Note: the PDK is modified. The flow below ran on IHP SG13G2 with a modified .lib file, in which the cells' delays, pin capacitances and power were randomly rescaled. The results are therefore not those of the original IHP SG13G2. The other PDK files (.lef, .gds, wire RC) are unchanged.

`config.mk`:
```
export PLATFORM = ihp-sg13g2
export DESIGN_NAME = ssd_scan_driver
export DESIGN_NICKNAME = d
export VERILOG_FILES = /design/src/rtl/ssd_scan_driver.sv
export SDC_FILE = /design/constraint.sdc
export NUM_CORES = 1
export LEC_CHECK = 0
export ABC_AREA = 0
export BUFFER_PORTS_ARGS = -buffer_cell sg13g2_buf_2
export CAP_MARGIN = 40
export CORE_ASPECT_RATIO = 0.5
export CORE_MARGIN = 18
export CORE_UTILIZATION = 60
export CTS_BUF_LIST = sg13g2_buf_8
export CTS_CLUSTER_SIZE = 8
export DETAILED_ROUTE_END_ITERATION = 16
export HOLD_SLACK_MARGIN = 0.05
export LIB_FILES = /design/modified/sg13g2_stdcell_typ_1p20V_25C.lib
export PLACE_DENSITY = 0.92
export SLEW_MARGIN = 30
export SYNTH_ARGS = -nofsm -noshare
export SYNTH_HDL_FRONTEND = slang
export SYNTH_SLANG_ARGS = --single-unit
```
`constraint.sdc`:
```
create_clock -name clk -period 2.6 [get_ports clk]
set_input_delay 0.26 -clock clk [delete_from_list [all_inputs] [get_ports clk]]
set_output_delay 0.26 -clock clk [all_outputs]
set_load 0.1 [all_outputs]
```
`src/rtl/ssd_scan_driver.sv`:
```
// Multiplexed N-digit seven-segment scan driver with double-buffered data,
// per-digit decimal point and blink, leading-zero blanking and PWM dimming.
module ssd_scan_driver #(
   parameter int NUM_DIGITS   = 8,
   parameter int SCAN_DIV     = 100000,
   parameter int DIM_BITS     = 3,
   parameter int BLINK_FRAMES = 64
) (
   input  logic                    clk,
   input  logic                    rst,
   input  logic [4*NUM_DIGITS-1:0] data_in,
   input  logic [NUM_DIGITS-1:0]   dp_in,
   input  logic [NUM_DIGITS-1:0]   blink_mask,
   input  logic                    load,
   input  logic                    blank_lz,
   input  logic [DIM_BITS-1:0]     brightness,
   output logic [NUM_DIGITS-1:0]   anode,
   output logic [7:0]              cathode,
   output logic                    pending,
   output logic                    frame_start
);

   localparam int PW = $clog2(SCAN_DIV);
   localparam int IW = $clog2(NUM_DIGITS);
   localparam int FW = (BLINK_FRAMES > 1) ? $clog2(BLINK_FRAMES) : 1;

   logic [PW-1:0]           r_presc;
   logic [IW-1:0]           r_idx;
   logic [FW-1:0]           r_frame;
   logic                    r_dark;
   logic [4*NUM_DIGITS-1:0] r_sh_data;
   logic [NUM_DIGITS-1:0]   r_sh_dp;
   logic [NUM_DIGITS-1:0]   r_sh_blink;
   logic [4*NUM_DIGITS-1:0] r_act_data;
   logic [NUM_DIGITS-1:0]   r_act_dp;
   logic [NUM_DIGITS-1:0]   r_act_blink;
   logic                    r_pending;
   logic [NUM_DIGITS-1:0]   r_anode;
   logic [7:0]              r_cathode;
   logic                    r_frame_start;

   logic                    w_tc;
   logic                    w_last_digit;
   logic                    w_boundary;
   logic                    w_last_frame;
   logic [31:0]             w_on_window;
   logic                    w_lz_run;
   logic [NUM_DIGITS-1:0]   w_blank;
   logic [3:0]              w_cur_nib;
   logic                    w_cur_dp;
   logic                    w_cur_blink;
   logic                    w_cur_blank;
   logic                    w_visible;
   logic                    w_lit;
   logic [6:0]              w_seg;
   logic [NUM_DIGITS-1:0]   w_anode_nxt;
   logic [7:0]              w_cathode_nxt;

   // Active-low gfedcba font for hex digits 0-9, A, b, C, d, E, F.
   function automatic logic [6:0] seg_font(input logic [3:0] nib);
      logic [6:0] seg;
      case (nib)
         4'h0:    seg = 7'h40;
         4'h1:    seg = 7'h79;
         4'h2:    seg = 7'h24;
         4'h3:    seg = 7'h30;
         4'h4:    seg = 7'h19;
         4'h5:    seg = 7'h12;
         4'h6:    seg = 7'h02;
         4'h7:    seg = 7'h78;
         4'h8:    seg = 7'h00;
         4'h9:    seg = 7'h10;
         4'hA:    seg = 7'h08;
         4'hB:    seg = 7'h03;
         4'hC:    seg = 7'h46;
         4'hD:    seg = 7'h21;
         4'hE:    seg = 7'h06;
         4'hF:    seg = 7'h0E;
         default: seg = 7'h7F;
      endcase
      return seg;
   endfunction

   assign w_tc         = (r_presc == PW'(SCAN_DIV - 1));
   assign w_last_digit = (r_idx == IW'(NUM_DIGITS - 1));
   assign w_boundary   = w_tc && w_last_digit;
   assign w_last_frame = (r_frame == FW'(BLINK_FRAMES - 1));
   assign w_on_window  = (32'(brightness) + 32'd1) * (32'(SCAN_DIV) >> DIM_BITS);

   // Prescaler, digit index, frame counter and blink phase.
   always_ff @(posedge clk or negedge rst) begin
      if (!rst) begin
         r_presc <= '0;
         r_idx   <= '0;
         r_frame <= '0;
         r_dark  <= 1'b0;
      end else begin
         if (w_tc) begin
            r_presc <= '0;
            if (w_last_digit) begin
               r_idx <= '0;
            end else begin
               r_idx <= r_idx + IW'(1);
            end
         end else begin
            r_presc <= r_presc + PW'(1);
         end
         if (w_boundary) begin
            if (w_last_frame) begin
               r_frame <= '0;
               r_dark  <= ~r_dark;
            end else begin
               r_frame <= r_frame + FW'(1);
            end
         end
      end
   end

   // Shadow/active double buffer; a coincident load lands in shadow after active copied it.
   always_ff @(posedge clk or negedge rst) begin
      if (!rst) begin
         r_sh_data   <= '0;
         r_sh_dp     <= '0;
         r_sh_blink  <= '0;
         r_act_data  <= '0;
         r_act_dp    <= '0;
         r_act_blink <= '0;
         r_pending   <= 1'b0;
      end else begin
         if (w_boundary && r_pending) begin
            r_act_data  <= r_sh_data;
            r_act_dp    <= r_sh_dp;
            r_act_blink <= r_sh_blink;
         end
         if (load) begin
            r_sh_data  <= data_in;
            r_sh_dp    <= dp_in;
            r_sh_blink <= blink_mask;
            r_pending  <= 1'b1;
         end else if (w_boundary) begin
            r_pending <= 1'b0;
         end
      end
   end

   // Leading-zero run from the most significant digit; digit 0 always shows.
   always_comb begin
      w_lz_run = blank_lz;
      w_blank  = '0;
      for (int i = NUM_DIGITS - 1; i >= 0; i--) begin
         if (w_lz_run && (r_act_data[4*i +: 4] == 4'h0) && (i != 0)) begin
            w_blank[i] = 1'b1;
         end else begin
            w_blank[i] = 1'b0;
            w_lz_run   = 1'b0;
         end
      end
   end

   // Current-digit selection and next anode/cathode pattern.
   always_comb begin
      w_cur_nib   = 4'h0;
      w_cur_dp    = 1'b0;
      w_cur_blink = 1'b0;
      w_cur_blank = 1'b0;
      for (int i = 0; i < NUM_DIGITS; i++) begin
         w_cur_nib   = (r_idx == IW'(i)) ? r_act_data[4*i +: 4] : w_cur_nib;
         w_cur_dp    = (r_idx == IW'(i)) ? r_act_dp[i]          : w_cur_dp;
         w_cur_blink = (r_idx == IW'(i)) ? r_act_blink[i]       : w_cur_blink;
         w_cur_blank = (r_idx == IW'(i)) ? w_blank[i]           : w_cur_blank;
      end
      w_seg     = w_cur_blank ? 7'h7F : seg_font(w_cur_nib);
      w_visible = ~(w_cur_blink & r_dark) & (~w_cur_blank | w_cur_dp);
      w_lit     = w_visible && (32'(r_presc) < w_on_window);
      for (int i = 0; i < NUM_DIGITS; i++) begin
         w_anode_nxt[i] = ~((r_idx == IW'(i)) & w_lit);
      end
      w_cathode_nxt = {~w_cur_dp, w_seg};
   end

   // Registered pin drivers.
   always_ff @(posedge clk or negedge rst) begin
      if (!rst) begin
         r_anode       <= '1;
         r_cathode     <= 8'hFF;
         r_frame_start <= 1'b0;
      end else begin
         r_anode       <= w_anode_nxt;
         r_cathode     <= w_cathode_nxt;
         r_frame_start <= w_boundary;
      end
   end

   assign anode       = r_anode;
   assign cathode     = r_cathode;
   assign pending     = r_pending;
   assign frame_start = r_frame_start;

endmodule
```
`ihp-sg13g2_excerpts/config.mk`:
```
# Excerpt of ihp-sg13g2/config.mk
# The design's config.mk overrides what is set with ?=.
export DONT_USE_CELLS += \
sg13g2_lgcp_1 \
sg13g2_sighold \
sg13g2_slgcp_1 \
sg13g2_dfrbp_2
export MIN_ROUTING_LAYER    ?= Metal2
export MAX_ROUTING_LAYER    ?= Metal5
```
`ihp-sg13g2_excerpts/tech.lef`:
```
# Excerpt of ihp-sg13g2/lef/sg13g2_tech.lef
LAYER Metal2
  TYPE ROUTING ;
  DIRECTION VERTICAL ;
  PITCH 0.48 ;
  WIDTH 0.20 ;
END Metal2
LAYER Metal3
  TYPE ROUTING ;
  DIRECTION HORIZONTAL ;
  PITCH 0.42 ;
  WIDTH 0.20 ;
END Metal3
LAYER Metal4
  TYPE ROUTING ;
  DIRECTION VERTICAL ;
  PITCH 0.48 ;
  WIDTH 0.20 ;
END Metal4
LAYER Metal5
  TYPE ROUTING ;
  DIRECTION HORIZONTAL ;
  PITCH 0.42 ;
  WIDTH 0.20 ;
END Metal5
# Excerpt of ihp-sg13g2/lef/sg13g2_stdcell.lef
SITE CoreSite
  CLASS CORE ;
  SIZE 0.48 BY 3.78 ;
END CoreSite
```
`ihp-sg13g2_excerpts/setRC.tcl`:
```
# Excerpt of ihp-sg13g2/setRC.tcl
# Resistance in kohm and capacitance in pF, per um of wire. Final timing uses extracted values instead.
set_layer_rc -layer Metal2 -resistance 2.53519E-03 -capacitance 1.69121E-04
set_layer_rc -layer Metal3 -resistance 1.54329E-03 -capacitance 1.82832E-04
set_layer_rc -layer Metal4 -resistance 6.31424E-04 -capacitance 1.66454E-04
set_layer_rc -layer Metal5 -resistance 6.84051E-04 -capacitance 8.57431E-05
set_wire_rc -signal -resistance 2.07259E-03 -capacitance 1.73072E-04
set_wire_rc -clock -resistance 2.48603E-03 -capacitance 1.44812E-04
```
`ihp-sg13g2_excerpts/modified/cells.lib`:
```
/* modified .lib (not the original values) */
/* An excerpt, not the whole library; the values are the modified ones that the flow read. It holds,
   for a selection of cell families, the type with the most instances after synthesis (run 1). It
   also covers part of the worst setup path after synthesis (run 1). Delay tables are given for some
   arcs of that path, cut to the rows and columns near its slews and loads. Of an arc's conditions,
   only those that set its delay on the path are kept. The other tables are samples, cut to their
   first index points. Everything else is left out. */
/* /design/modified/sg13g2_stdcell_typ_1p20V_25C.lib (modified) */
library (sg13g2_stdcell_typ_1p20V_25C) {
  delay_model : table_lookup;
  capacitive_load_unit (1,pf);
  leakage_power_unit : "1pW";
  time_unit : "1ns";
  voltage_unit : "1V";
  nom_voltage : 1.2;
  power_lut_template (POWER_7x7ds1) {
    variable_1 : input_transition_time;
    variable_2 : total_output_net_capacitance;
  }
  lu_table_template (TIMING_DELAY_7x7ds1) {
    variable_1 : input_net_transition;
    variable_2 : total_output_net_capacitance;
  }
  power_lut_template (passive_POWER_7x1ds1) {
    variable_1 : input_transition_time;
  }
  cell (sg13g2_a21oi_1) {
    area : 9.072;
    cell_leakage_power : 65.2519;
    pin (Y) {
      direction : "output";
      function : "!((A1*A2)+B1)";
      timing () {
        related_pin : "A1";
        timing_sense : negative_unate;
        timing_type : combinational;
        cell_rise (TIMING_DELAY_7x7ds1) {
          index_1 ("0.0186, 0.0966, 0.174");
          index_2 ("0.001, 0.0234");
          values ( \
            "0.0295534, 0.112583", \
            "0.0457681, 0.133032", \
            "0.0546441, 0.150225" \
          );
        }
      }
    }
    pin (A1) {
      direction : "input";
      capacitance : 0.00394824;
      rise_capacitance : 0.00391156;
      fall_capacitance : 0.00398492;
    }
    pin (A2) {
      direction : "input";
      capacitance : 0.00399483;
      rise_capacitance : 0.00405552;
      fall_capacitance : 0.00393414;
    }
    pin (B1) {
      direction : "input";
      capacitance : 0.00377056;
      rise_capacitance : 0.00386293;
      fall_capacitance : 0.0036782;
    }
  }
  cell (sg13g2_and2_1) {
    area : 9.072;
    cell_leakage_power : 137.61;
    pin (X) {
      direction : "output";
      function : "(A*B)";
      timing () {
        related_pin : "B";
        timing_sense : positive_unate;
        timing_type : combinational;
        cell_rise (TIMING_DELAY_7x7ds1) {
          index_1 ("0.0186, 0.0966");
          index_2 ("0.001, 0.0234");
          values ( \
            "0.0687385, 0.135516", \
            "0.0987285, 0.166272" \
          );
        }
      }
    }
    pin (A) {
      direction : "input";
      capacitance : 0.00233916;
      rise_capacitance : 0.00234082;
      fall_capacitance : 0.00233748;
    }
    pin (B) {
      direction : "input";
      capacitance : 0.00233323;
      rise_capacitance : 0.00238234;
      fall_capacitance : 0.00228412;
    }
  }
  cell (sg13g2_buf_1) {
    area : 7.2576;
    cell_leakage_power : 59.5712;
    pin (X) {
      direction : "output";
      function : "A";
    }
    pin (A) {
      direction : "input";
      capacitance : 0.00294241;
      rise_capacitance : 0.00298055;
      fall_capacitance : 0.00290427;
    }
  }
  cell (sg13g2_buf_2) {
    area : 9.072;
    pin (X) {
      direction : "output";
      function : "A";
      timing () {
        related_pin : "A";
        timing_sense : positive_unate;
        timing_type : combinational;
        cell_rise (TIMING_DELAY_7x7ds1) {
          index_1 ("0.0186, 0.0966, 0.174");
          index_2 ("0.001, 0.0468, 0.078");
          values ( \
            "0.0454153, 0.102224, 0.137673", \
            "0.0757418, 0.133426, 0.168836", \
            "0.0953637, 0.154247, 0.189713" \
          );
        }
      }
    }
    pin (A) {
      direction : "input";
      capacitance : 0.00340504;
      rise_capacitance : 0.0034619;
      fall_capacitance : 0.00334818;
    }
  }
  cell (sg13g2_dfrbpq_1) {
    area : 48.9888;
    cell_leakage_power : 316.52;
    pin (Q) {
      direction : "output";
      function : "IQ";
      timing () {
        related_pin : "CLK";
        timing_sense : non_unate;
        timing_type : rising_edge;
        cell_rise (TIMING_DELAY_7x7ds1) {
          index_1 ("0.0186, 0.0966");
          index_2 ("0.001, 0.0234, 0.039");
          values ( \
            "0.103166, 0.146227, 0.174816", \
            "0.127963, 0.171403, 0.200068" \
          );
        }
      }
    }
    pin (CLK) {
      direction : "input";
      capacitance : 0.0026035;
      rise_capacitance : 0.00279119;
      fall_capacitance : 0.00238453;
      internal_power () {
        rise_power (passive_POWER_7x1ds1) {
          index_1 ("0.0186, 0.0966");
          values ( \
            "0.00574434, 0.00554346" \
          );
        }
      }
    }
    pin (D) {
      direction : "input";
      capacitance : 0.00133444;
      rise_capacitance : 0.00132496;
      fall_capacitance : 0.00134394;
    }
    pin (RESET_B) {
      direction : "input";
      capacitance : 0.00478146;
      rise_capacitance : 0.00479079;
      fall_capacitance : 0.00477368;
    }
    ff (IQ,IQN) {
      clear : "RESET_B'";
      clocked_on : "CLK";
      next_state : "D";
    }
  }
  cell (sg13g2_inv_1) {
    area : 5.4432;
    cell_leakage_power : 32.7617;
    pin (Y) {
      direction : "output";
      function : "!(A)";
      timing () {
        related_pin : "A";
        timing_sense : negative_unate;
        timing_type : combinational;
        cell_rise (TIMING_DELAY_7x7ds1) {
          index_1 ("0.0186, 0.0966");
          index_2 ("0.001, 0.0234");
          values ( \
            "0.0180969, 0.0747093", \
            "0.0350534, 0.112094" \
          );
        }
      }
    }
    pin (A) {
      direction : "input";
      capacitance : 0.00326889;
      rise_capacitance : 0.00332789;
      fall_capacitance : 0.00320991;
    }
  }
  cell (sg13g2_mux2_1) {
    area : 18.144;
    cell_leakage_power : 211.852;
    pin (X) {
      direction : "output";
      function : "(!S*A0)+(S*A1)";
      timing () {
        related_pin : "S";
        timing_sense : negative_unate;
        timing_type : combinational;
        when : "(A0 * !A1)";
        cell_rise (TIMING_DELAY_7x7ds1) {
          index_1 ("0.0186, 0.0966");
          index_2 ("0.001, 0.0234");
          values ( \
            "0.114406, 0.182956", \
            "0.147374, 0.216027" \
          );
        }
      }
      internal_power () {
        related_pin : "S";
        rise_power (POWER_7x7ds1) {
          index_1 ("0.0186, 0.0966");
          index_2 ("0.001, 0.0234, 0.039");
          values ( \
            "0.00471992, 0.00491783, 0.00493213", \
            "0.00467242, 0.0048603, 0.00489067" \
          );
        }
      }
    }
    pin (A0) {
      direction : "input";
      capacitance : 0.00255811;
      rise_capacitance : 0.00259717;
      fall_capacitance : 0.00251903;
    }
    pin (A1) {
      direction : "input";
      capacitance : 0.00265384;
      rise_capacitance : 0.00269275;
      fall_capacitance : 0.00261493;
    }
    pin (S) {
      direction : "input";
      capacitance : 0.00464629;
      rise_capacitance : 0.00468886;
      fall_capacitance : 0.00460371;
    }
  }
  cell (sg13g2_nand2_1) {
    area : 7.2576;
    cell_leakage_power : 70.6837;
    pin (Y) {
      direction : "output";
      function : "!(A*B)";
    }
    pin (A) {
      direction : "input";
      capacitance : 0.00291479;
      rise_capacitance : 0.00295692;
      fall_capacitance : 0.00287266;
    }
    pin (B) {
      direction : "input";
      capacitance : 0.0030079;
      rise_capacitance : 0.00312699;
      fall_capacitance : 0.0028888;
    }
  }
  cell (sg13g2_nand2_2) {
    area : 10.8864;
    pin (Y) {
      direction : "output";
      function : "!(A*B)";
      timing () {
        related_pin : "B";
        timing_sense : negative_unate;
        timing_type : combinational;
        cell_fall (TIMING_DELAY_7x7ds1) {
          index_1 ("0.0186, 0.0966, 0.174");
          index_2 ("0.001, 0.0468");
          values ( \
            "0.0281734, 0.111875", \
            "0.0481786, 0.142929", \
            "0.0594101, 0.169431" \
          );
        }
      }
    }
    pin (A) {
      direction : "input";
      capacitance : 0.00564754;
      rise_capacitance : 0.00574106;
      fall_capacitance : 0.00555402;
    }
    pin (B) {
      direction : "input";
      capacitance : 0.00577026;
      rise_capacitance : 0.00601183;
      fall_capacitance : 0.00552869;
    }
  }
  cell (sg13g2_nor4_1) {
    area : 10.8864;
    cell_leakage_power : 100.759;
    pin (Y) {
      direction : "output";
      function : "!(A+B+C+D)";
      timing () {
        related_pin : "A";
        timing_sense : negative_unate;
        timing_type : combinational;
        cell_rise (TIMING_DELAY_7x7ds1) {
          index_1 ("0.0186, 0.0966");
          index_2 ("0.001, 0.0234");
          values ( \
            "0.119346, 0.39408", \
            "0.145396, 0.420933" \
          );
        }
      }
    }
    pin (A) {
      direction : "input";
      capacitance : 0.00298675;
      rise_capacitance : 0.0029524;
      fall_capacitance : 0.00302109;
    }
    pin (B) {
      direction : "input";
      capacitance : 0.003003;
      rise_capacitance : 0.00299387;
      fall_capacitance : 0.00301212;
    }
    pin (C) {
      direction : "input";
      capacitance : 0.00297233;
      rise_capacitance : 0.00298617;
      fall_capacitance : 0.00295848;
    }
    pin (D) {
      direction : "input";
      capacitance : 0.00283259;
      rise_capacitance : 0.00292446;
      fall_capacitance : 0.00274073;
    }
  }
  cell (sg13g2_o21ai_1) {
    area : 9.072;
    cell_leakage_power : 87.3816;
    pin (Y) {
      direction : "output";
      function : "!((A1+A2)*B1)";
      timing () {
        related_pin : "A1";
        timing_sense : negative_unate;
        timing_type : combinational;
        cell_rise (TIMING_DELAY_7x7ds1) {
          index_1 ("0.0186, 0.0966, 0.174");
          index_2 ("0.001, 0.0234, 0.039");
          values ( \
            "0.0608258, 0.203501, 0.301195", \
            "0.086767, 0.232989, 0.330942", \
            "0.103634, 0.258226, 0.356537" \
          );
        }
      }
    }
    pin (A1) {
      direction : "input";
      capacitance : 0.00343898;
      rise_capacitance : 0.00353346;
      fall_capacitance : 0.0033445;
    }
    pin (A2) {
      direction : "input";
      capacitance : 0.00340741;
      rise_capacitance : 0.00359809;
      fall_capacitance : 0.00321673;
    }
    pin (B1) {
      direction : "input";
      capacitance : 0.00327382;
      rise_capacitance : 0.00336561;
      fall_capacitance : 0.00318203;
    }
  }
  cell (sg13g2_or4_1) {
    area : 14.5152;
    cell_leakage_power : 109.216;
    pin (X) {
      direction : "output";
      function : "(A+B+C+D)";
      timing () {
        related_pin : "A";
        timing_sense : positive_unate;
        timing_type : combinational;
        cell_rise (TIMING_DELAY_7x7ds1) {
          index_1 ("0.0186, 0.0966");
          index_2 ("0.001, 0.0234");
          values ( \
            "0.048636, 0.0987775", \
            "0.0796536, 0.129685" \
          );
        }
      }
    }
    pin (A) {
      direction : "input";
      capacitance : 0.00333833;
      rise_capacitance : 0.00335532;
      fall_capacitance : 0.00332134;
    }
    pin (B) {
      direction : "input";
      capacitance : 0.00322132;
      rise_capacitance : 0.0032666;
      fall_capacitance : 0.00317606;
    }
    pin (C) {
      direction : "input";
      capacitance : 0.00317906;
      rise_capacitance : 0.00324483;
      fall_capacitance : 0.00311331;
    }
    pin (D) {
      direction : "input";
      capacitance : 0.00307315;
      rise_capacitance : 0.00320768;
      fall_capacitance : 0.00293863;
    }
  }
  cell (sg13g2_xnor2_1) {
    area : 14.5152;
    cell_leakage_power : 157.761;
    pin (Y) {
      direction : "output";
      function : "!(A^B)";
      timing () {
        related_pin : "A";
        timing_sense : non_unate;
        timing_type : combinational;
        cell_rise (TIMING_DELAY_7x7ds1) {
          index_1 ("0.0186, 0.0966, 0.174");
          index_2 ("0.001, 0.0234");
          values ( \
            "0.0348135, 0.119306", \
            "0.0524402, 0.139893", \
            "0.0633902, 0.157675" \
          );
        }
      }
      internal_power () {
        related_pin : "B";
        rise_power (POWER_7x7ds1) {
          index_1 ("0.0186, 0.0966, 0.174");
          index_2 ("0.001, 0.0234, 0.039");
          values ( \
            "0.00707965, 0.00705022, 0.00688961", \
            "0.00677955, 0.00691986, 0.00688576", \
            "0.00678451, 0.00693226, 0.00688332" \
          );
        }
      }
    }
    pin (A) {
      direction : "input";
      capacitance : 0.00522826;
      rise_capacitance : 0.00525913;
      fall_capacitance : 0.0051974;
    }
    pin (B) {
      direction : "input";
      capacitance : 0.00473213;
      rise_capacitance : 0.00475194;
      fall_capacitance : 0.00471232;
    }
  }
}
```
Results with the modified .lib:
# == Cells and area after synthesis (run 1), for the excerpt's cell types ==
# synth_cell_usage
cell_type,count,total_area_um2
dfrbpq_1,141,6907.4
mux2_1,105,1905.1
inv_1,33,179.6
buf_1,27,196.0
o21ai_1,24,217.7
nand2_1,24,174.2
xnor2_1,21,304.8
nor4_1,19,206.8
a21oi_1,16,145.2
and2_1,8,72.6
buf_2,7,63.5
or4_1,3,43.5
nand2_2,1,10.9
other types (18),134,1649.1
total,563,12076.5

# == Slew, load and delay along the worst setup path after synthesis (run 1) ==
# OpenSTA, ideal clock, no wires.
# synth_launch
path_type,reg2reg
launch_clock_arrival_ns,0.0000
# synth_arcs
cell_type,pins,edge_in_out,input_transition_ns,output_load_pF,arc_delay_ns
dfrbpq_1,CLK -> Q,rise -> rise,0.0000,0.0142,0.1225
and4_1,D -> X,rise -> rise,0.0446,0.0096,0.1754
and2_1,B -> X,rise -> rise,0.0622,0.0035,0.0929
buf_2,A -> X,rise -> rise,0.0285,0.0194,0.0722
and4_1,A -> X,rise -> rise,0.0414,0.0050,0.1333
buf_4,A -> X,rise -> rise,0.0470,0.0278,0.0876
and2_1,B -> X,rise -> rise,0.0369,0.0035,0.0831
buf_2,A -> X,rise -> rise,0.0283,0.0170,0.0690
nand2_2,B -> Y,rise -> fall,0.0375,0.0202,0.0692
buf_8,A -> X,fall -> fall,0.0964,0.0587,0.0979
buf_8,A -> X,fall -> fall,0.0320,0.0460,0.0691
mux2_1,S -> X,fall -> rise,0.0268,0.0013,0.1188
# synth_capture
t_arrival_ns,1.1909
required_ns,2.5224
path_slack_ns,1.3315

Results with the modified .lib:
==> flow_metrics.tcl, run 1 <==
set metrics [dict create \
    status "finished, violations left" \
    violations "max-fanout violations" \
    ctsHtreeMaxLevel 5 \
    cts_max_path_buffers 3 \
    synthesis.area_mm2 0.0121 \
    wl_metal2_um 12100 \
    wl_per_cell_um 32.6 \
    place_ws_ns 0.966 \
    tns_ns 0 \
    grtUsageTotal 0.0982 \
    antennaDiodeCount 0 \
    fin_crit_sh 0.663 \
    slew_headroom 0.851 \
    initial_core_util 0.614 \
    n_tap_cell 0 \
    max_freq_ghz 0.581 \
    crit_fanout 8 \
    worstPathArrival_ns 1.90 \
    ys_seq_area_frac 0.572 \
    r2r-end "cathode[6]" \
    finClkSkew_ns 0.00828 \
    clock-root-buffer "buf_8" \
    p_leak_nw 266 \
    rrSetupSlack_ns 0.88 \
    die-area_mm2 0.0323 \
    design_area_mm2 0.0140 \
    syn_nets 618 \
    ir_drop_v 0.00282 \
    io_buffers 72 \
    cts_tree "done" \
    route.metal4.wl_um 1180 \
    drt-total-wl_um 23200 \
    whs_ns 0.159 \
    nets 756 \
    hold_end "r_sh_dp[5]" \
    synth-seq-cells 141 \
    fp.coreArea_mm2 0.0197 \
    rows 26 \
    drt_first_pass_iters 4 \
    yosysWarnings 1 \
    ant_nets 0 \
    holdCritPathClass "input pin to register" \
    grt.overflow.total 0 \
    cts_buffers 49 \
    fin_ws_ns 0.877 \
    layout_commonest_cell "dfrbpq_1" \
    syn_inst 563 \
    hold_buffers 0 \
    drc 0 \
    critPathLaunch "r_idx[2]" \
    num_vias 5019 \
    hold_viol_final 0 \
    fp.dieW_um 237 \
    place.gp.congestion 0.489 \
    areaGrowthSynthToFinish_pct 15.7 \
    io_pins 73 \
    end_kind "register" \
    cts.clk_slew.worst_paths_ns 0.02 \
    grt_pass1_vias 5054 \
    critPathLaunchType "register" \
    clock_latency_ns 0.26 \
    rr_startpoint "r_idx[2]" \
    r2r.worst_path.cells 11 \
    grt_pass1_wl_um 36200 \
    cp_data_required_time_ns 2.77 \
    layout-drive-gt1-share 0.171 \
    slew_viol_final 0 \
    viasPerCell 7.05 \
    final-setup-viol-count 0 \
    post-cts-setup-buffers 0 \
    hpwl_um 15500 \
    cts.repair.resized 0 \
    post-route-min-period_ns 1.72 \
    worst_pin_slew_ns 0.373 \
    grt_max_degree 17 \
    drv_fanout 1 \
    ys_types 31 \
    min_path_cells 2 \
    layout_common_cells "dfrbpq_1, mux2_1, buf_2" \
    antenna_found_initial 0 \
    max_cap_viol_count 0 \
    drtIter0Drc 457 \
    route.metal3.wl_um 9940 \
    chipHeight_um 136 \
    postSynthAreaPerCell_um2 21.5 \
    worstSetupPathType "register to register" \
    rsz0062_at_grt "false" \
    min-delay-start "dp_in[5]" \
    powerDensity_mw_per_mm2 239 \
    placed_area_mm2 0.0127 \
    clock_sinks 141 \
]
[metrics by stage]
| stage | utilization | cells | power, W |
|---|---|---|---|
| after floorplan | - | 563 | 0.00163 |
| after global placement | 0.648 | 650 | 0.00169 |
| after detailed placement | 0.648 | 650 | 0.00170 |
| after CTS | 0.710 | 712 | 0.00334 |
| after global routing | 0.710 | 712 | 0.00347 |
| final | 0.710 | 712 | 0.00334 |
[flip-flops by register name, indices dropped and copies added, names as in the netlist]
| register | cells |
|---|---|
| anode | 8 |
| r_sh_dp | 8 |
| r_frame | 6 |
| r_act_blink | 8 |
| cathode | 8 |
| r_idx | 3 |
| r_sh_data | 32 |
| r_sh_blink | 8 |
| r_presc | 17 |
| r_dark | 1 |
| r_act_dp | 8 |
| pending | 1 |
| frame_start | 1 |
| r_act_data | 32 |
[synth_stat cells]
cell type | count | area, µm²
nor2b_1 | 17 | 154
or2_1 | 2 | 18.1
dfrbpq_1 | 141 | 6910
inv_1 | 33 | 180
xnor2_1 | 21 | 305
xor2_1 | 8 | 116
buf_2 | 7 | 63.5
or3_1 | 1 | 12.7
mux4_1 | 6 | 229
a22oi_1 | 4 | 43.4
nand4_1 | 6 | 65.3
nand3_1 | 15 | 136
nor3_1 | 6 | 54.4
buf_1 | 27 | 196
a221oi_1 | 12 | 174
nand2b_1 | 13 | 118
mux2_1 | 105 | 1910
buf_4 | 4 | 58.1
and2_1 | 8 | 72.6
and3_1 | 6 | 76.2
nor4_1 | 19 | 207
a21o_1 | 5 | 63.5
a21oi_1 | 16 | 145
or4_1 | 3 | 43.5
nand3b_1 | 5 | 63.5
nand2_1 | 24 | 174
and4_1 | 6 | 87.1
o21ai_1 | 24 | 218
buf_8 | 3 | 70.8
nor2_1 | 15 | 109
nand2_2 | 1 | 10.9
[per-layer routing]
metal / part of all wire / track usage / vias up
Metal5: 0.0020 / 0 / -
Metal4: 0.051 / 0.00197 / 8
Metal3: 0.43 / 0.148 / 216
Metal2: 0.52 / 0.257 / 2397
Metal1: - / - / 2398
[power by group]
group	total (W)	internal (W)	switching, W
clock	0.00164	0.000849	0.000790
combinational	0.000119	0.0000459	0.0000732
sequential	0.00158	0.00155	0.0000297
[how the worst max path moves through the flow]
| stage | end | slack [ns] | cells past startpoint |
|---|---|---|---|
| 2_1_floorplan | r_act_data[22] | 1.33 | 11 |
| 3_3_place_gp | anode[4] | 1.04 | 9 |
| 3_5_place_dp | cathode[6] | 0.97 | 11 |
| 4_1_cts | cathode[6] | 0.90 | 11 |
| 5_1_grt | cathode[6] | 0.75 | 11 |
| 6_report | cathode[6] | 0.88 | 11 |
[critical path: stages, from the launching register on]
cell and delay (ns):
dfrbpq_1 0.14, buf_1 0.15, buf_1 0.16, buf_1 0.17, buf_1 0.15, mux2_1 0.19, mux4_1 0.19, a21oi_1 0.09
buf_1 0.15, nor2_1 0.09, mux2_1 0.13, a21oi_1 0.04
[final cells by class]
cell class              instances  area [µm²]
inverters                      33         180
clock buffers                  49        1160
repair buffers                128        1060
multi-input cells             348        4600
fillers                       772        5700
flip-flops and latches        141        6910
clock inverters                13        70.8
[kinds of logic (layout without fill, tap and decap cells)]
family | after synthesis | in the layout | share of synthesized area
AO/OA/AOI/OAI | 61 | 61 | 0.0533
buffers and inverters | 74 | 223 | 0.0470
AND/OR/NAND/NOR | 147 | 147 | 0.116
flip-flops | 141 | 141 | 0.572
XOR/XNOR | 29 | 29 | 0.0349
multiplexers | 111 | 111 | 0.177
(Power assumes the default switching activity.)
==> run 2, diff against run 1 <==
Clock period 2.6 ns to 1.7 ns, I/O delays scaled along.
Results with the modified .lib:
==> flow_metrics.tcl, run 2 (synthesis gave the netlist of run 1 again) <==
set metrics [dict create \
    antennaDiodeCount 0 \
    post-route-min-period_ns 1.46 \
    nets 768 \
    violations "max-fanout violations" \
    initial_core_util 0.614 \
    drc 0 \
    slew_headroom 0.831 \
    cts_tree "done" \
    clock_latency_ns 0.26 \
    final-setup-viol-count 0 \
    layout-drive-gt1-share 0.175 \
    worst_pin_slew_ns 0.425 \
    grt_max_degree 17 \
    slew_viol_final 0 \
    antenna_found_initial 0 \
    worstSetupPathType "register to register" \
    critPathLaunchType "register" \
    wl_metal2_um 12200 \
    hold_viol_final 0 \
    finClkSkew_ns 0.00853 \
    rsz0062_at_grt "false" \
    io_buffers 72 \
    fp.coreArea_mm2 0.0197 \
    post-cts-setup-buffers 0 \
    num_vias 4910 \
    cts_max_path_buffers 3 \
    holdCritPathClass "input pin to register" \
    chipHeight_um 136 \
    grt_pass1_wl_um 36100 \
    hpwl_um 16400 \
    cts.repair.resized 0 \
    status "finished, violations left" \
    multi_input_area_mm2 0.00460 \
    ir_drop_v 0.00487 \
    cts.clk_slew.worst_paths_ns 0.02 \
    cts_buffers 49 \
    route.metal4.wl_um 1240 \
    fin_crit_sh 0.862 \
    regArea_mm2 0.00691 \
    hold_buffers 0 \
    fill_cells 726 \
    route.metal3.wl_um 9870 \
    rows 26 \
    drt_first_pass_iters 5 \
    wl_per_cell_um 32.2 \
    drtIter0Drc 427 \
    largestRegisters "r_act_data (32), r_sh_data (32), r_presc (17)" \
    clock-root-buffer "buf_8" \
    layout_common_cells "dfrbpq_1, mux2_1, buf_2" \
    cp_data_required_time_ns 1.88 \
    die-area_mm2 0.0323 \
    place.gp.congestion 0.500 \
    powerDensity_mw_per_mm2 360 \
    grt.overflow.total 0 \
    io_pins 73 \
    fp.dieW_um 237 \
    drt-total-wl_um 23300 \
    p_leak_nw 267 \
    worstPathArrival_ns 1.64 \
    grt_pass1_vias 5119 \
    layout_commonest_cell "dfrbpq_1" \
    n_tap_cell 0 \
    drv_fanout 1 \
    areaGrowthSynthToFinish_pct 17.1 \
    ant_nets 0 \
    tns_ns 0 \
    max_cap_viol_count 0 \
    end_kind "register" \
    grtUsageTotal 0.0983 \
    viasPerCell 6.78 \
    max_freq_ghz 0.683 \
    clock_sinks 141 \
    ctsHtreeMaxLevel 5 \
    whs_ns 0.0699 \
    crit_fanout 8 \
]
-- run 2: cell count changes in the layout (fill, tap and decap cells not counted) --
cell / delta
buf_4: +2
buf_1: +1
dlygate4sd3_1: +6
buf_2: +3
-- run 2: layer usage --
layer | share of wire | GRT usage | vias to the layer above
Metal1 | - | - | 2425
Metal2 | 0.52 | 0.252 | 2272
Metal3 | 0.42 | 0.149 | 213
Metal4 | 0.053 | 0.00620 | 0
Metal5 | 0 | 0 | -
-- run 2: per-stage QoR --
step                      utilization  setup slack (ns)  std cells  area, µm²  total power (W)
after floorplan                     -             0.431        563      12100          0.00249
after global placement          0.651             0.309        656      12800          0.00260
after detailed placement        0.651             0.269        656      12800          0.00261
after CTS                       0.714             0.268        718      14000          0.00508
after global routing            0.719             0.118        724      14100          0.00529
final                           0.719             0.235        724      14100          0.00508
-- run 2: layout make-up --
class / count / share of cell area
clock buffer: 49 / 0.0818
inverter: 33 / 0.0127
sequential: 141 / 0.489
multi-input combinational: 348 / 0.326
timing repair buffer: 140 / 0.0864
clock inverter: 13 / 0.00501
-- run 2: final timing paths --
| kind | endpoint | cells after the start | startpoint | slack (ns) |
|---|---|---|---|---|
| hold / removal | r_sh_data[0] | 2 | data_in[0] | 0.07 |
| min in group asynchronous | cathode[0] | 2 | rst | 0.22 |
| setup / recovery | r_act_dp[0] | 8 | r_presc[3] | 0.24 |
| setup reg to reg | r_act_dp[0] | 8 | r_presc[3] | 0.24 |
| hold reg to reg | r_frame[3] | 1 | r_frame[3] | 0.18 |
| max in group asynchronous | r_sh_blink[5] | 4 | rst | 1.05 |
-- run 2: critical path, cell delays in order (launching register included) --
cell and delay, ns:
dfrbpq_1 0.14, and4_1 0.20, and2_1 0.16, and4_1 0.18, and2_1 0.15, nand2_2 0.17
buf_4 0.13, buf_2 0.11, mux2_1 0.15
-- run 2: report_power, final --
group          switching (W)  internal (W)
combinational       0.000116     0.0000757
clock                0.00117       0.00130
sequential         0.0000474       0.00237
total                0.00134       0.00375
==> run 3, diff against run 2 <==
Settings changed: CORE_UTILIZATION 60 to 58, CTS_BUF_LIST sg13g2_buf_8 to sg13g2_buf_16, PLACE_DENSITY 0.92 to 0.89.
Results with the modified .lib:
==> flow_metrics.tcl, run 3 (synthesis gave the netlist of run 1 again) <==
set metrics [dict create \
    wl_metal2_um 14600 \
    ant_nets 0 \
    crit_buf_inv 3 \
    powerDensity_mw_per_mm2 453 \
    nets 769 \
    switching_share 0.273 \
    worstSetupPathType "register to register" \
    holdCritPathClass "input pin to register" \
    place_ws_ns 0.280 \
    largestRegisters "r_act_data (32), r_sh_data (32), r_presc (17)" \
    worstPathArrival_ns 1.70 \
    drt_first_pass_iters 5 \
    status "finished, violations left" \
    layout_common_cells "dfrbpq_1, mux2_1, buf_2" \
    critPathLaunchType "register" \
    antenna_found_initial 0 \
    finalNonFillerCells 725 \
    end_kind "register" \
    clock_sinks 141 \
    finClkSkew_ns 0.0117 \
    crit_path_cell_trace "inv_1 > nor4_1 > and4_1 > and2_2 > nand2_2 > buf_1 > buf_1 > mux2_1" \
    critPathLaunch "r_presc[15]" \
    antennaDiodeCount 0 \
    cp_data_required_time_ns 1.86 \
    route.metal4.wl_um 2590 \
    grt_pass1_wl_um 41600 \
    slew_viol_final 0 \
    grt_pass1_vias 5318 \
    io_pins 73 \
    viasPerCell 7.59 \
    clock_latency_ns 0.25 \
    cts.clk_slew.worst_paths_ns 0.02 \
    p_leak_nw 268 \
    max_cap_viol_count 0 \
    ir_drop_v 0.00492 \
    regArea_mm2 0.00691 \
    num_vias 5500 \
    clkPwrFrac 0.620 \
    drc 0 \
    fin_crit_sh 0.906 \
    clock-root-buffer "buf_16" \
    crit_fanout 6 \
    layout-drive-gt1-share 0.175 \
    post-cts-setup-buffers 0 \
    hold_viol_final 0 \
    path_delay_family "simple AND/OR/NAND/NOR gates" \
    fp.dieW_um 240 \
    violations "max-fanout violations" \
    hpwl_um 15300 \
    critPathMaxStageDelay_ns 0.25 \
    slew_headroom 0.835 \
    p_int_w 0.00501 \
    power_frac_seq 0.351 \
    rows 26 \
    p_comb_frac 0.029 \
    grt.overflow.total 0 \
    n_tap_cell 0 \
    finish.utilization 0.760 \
    netSwitchingPower_w 0.00188 \
    areaGrowthSynthToFinish_pct 25.9 \
    io_buffers 72 \
    min-delay-start "dp_in[3]" \
    drt-total-wl_um 28500 \
    rsz0062_at_grt "false" \
    rr_startpoint "r_presc[15]" \
    place.gp.congestion 0.491 \
    cts_max_path_buffers 3 \
    dp_cells 657 \
    crit_top_cell "buf_1" \
    power.total_w 0.00689 \
    die-area_mm2 0.0331 \
    initial_core_util 0.604 \
    cts_buffers 49 \
    rrSetupSlack_ns 0.16 \
    fill_cells 621 \
    multi_input_area_mm2 0.00460 \
    final-setup-viol-count 0 \
    post-route-min-period_ns 1.54 \
    crit_slowest_cell "nor4_1" \
    cts_tree "done" \
    wl_per_cell_um 39.3 \
    fin_ws_ns 0.160 \
    fp.coreArea_mm2 0.0200 \
    grt_max_degree 17 \
    worst_pin_slew_ns 0.415 \
    chipHeight_um 138 \
    layout_commonest_cell "dfrbpq_1" \
    grtUsageTotal 0.110 \
    drtIter0Drc 683 \
    tns_ns 0 \
    ctsHtreeMaxLevel 5 \
    max_freq_ghz 0.649 \
    drv_fanout 1 \
    route.metal3.wl_um 11100 \
]
==> run 3: cell types whose count changed in the layout (fill, tap and decap cells not counted), sizes merged <==
cell  change
buf       +1
==> run 3: layer usage <==
layer	track usage	part of all wire	vias up
Metal1	-	-	2425
Metal2	0.297	0.51	2643
Metal3	0.154	0.39	406
Metal4	0.00719	0.091	26
Metal5	0.000207	0.0080	-
==> run 3: cell type report <==
cell class | instances | share of cell area
flip-flops and latches | 141 | 0.454
multi-input cells | 348 | 0.303
clock buffers | 49 | 0.146
repair buffers | 141 | 0.0803
inverters | 33 | 0.0118
clock inverters | 13 | 0.00465
==> run 3: path summary, 6_finish.rpt <==
| path | to | depth (start not counted) |
|---|---|---|
| hold reg to reg | r_frame[2] | 1 |
| min in group asynchronous | r_sh_dp[6] | 1 |
| setup / recovery | r_act_data[7] | 8 |
| setup reg to reg | r_act_data[7] | 8 |
| hold / removal | r_sh_dp[3] | 2 |
| max in group asynchronous | r_act_data[7] | 4 |
==> run 3: stage by stage <==
step / hold WS, ns / instance area (µm²)
global route: 0.0408 / 15200
floorplan: 0.163 / 12100
finish: 0.0795 / 15200
detailed placement: 0.179 / 12800
CTS: 0.0501 / 15100
global placement: 0.171 / 12800
==> run 3: worst reg2reg max path: stages (launching register included) <==
cell and delay [ns]:
dfrbpq_1 0.15, inv_1 0.07, nor4_1 0.25, and4_1 0.25
and2_2 0.16, nand2_2 0.13, buf_1 0.14, buf_1 0.14
mux2_1 0.17
==> run 3: power groups by stage <==
stage	registers [W]	logic, W	clock network, W
2_1_floorplan	0.00241	0.0000813	0
3_3_place_gp	0.00243	0.000169	0
3_5_place_dp	0.00243	0.000177	0
4_1_cts	0.00242	0.000193	0.00422
5_1_grt	0.00243	0.000220	0.00442
6_report	0.00242	0.000202	0.00427
==> run 3: what timing repair did <==
| action | CTS | global route |
|---|---|---|
| gates resized for setup | 0 | 1 |
| endpoints found under the hold margin | 1 | 5 |
| endpoints found under the setup margin | 0 | 1 |
| hold buffers | 1 | 5 |
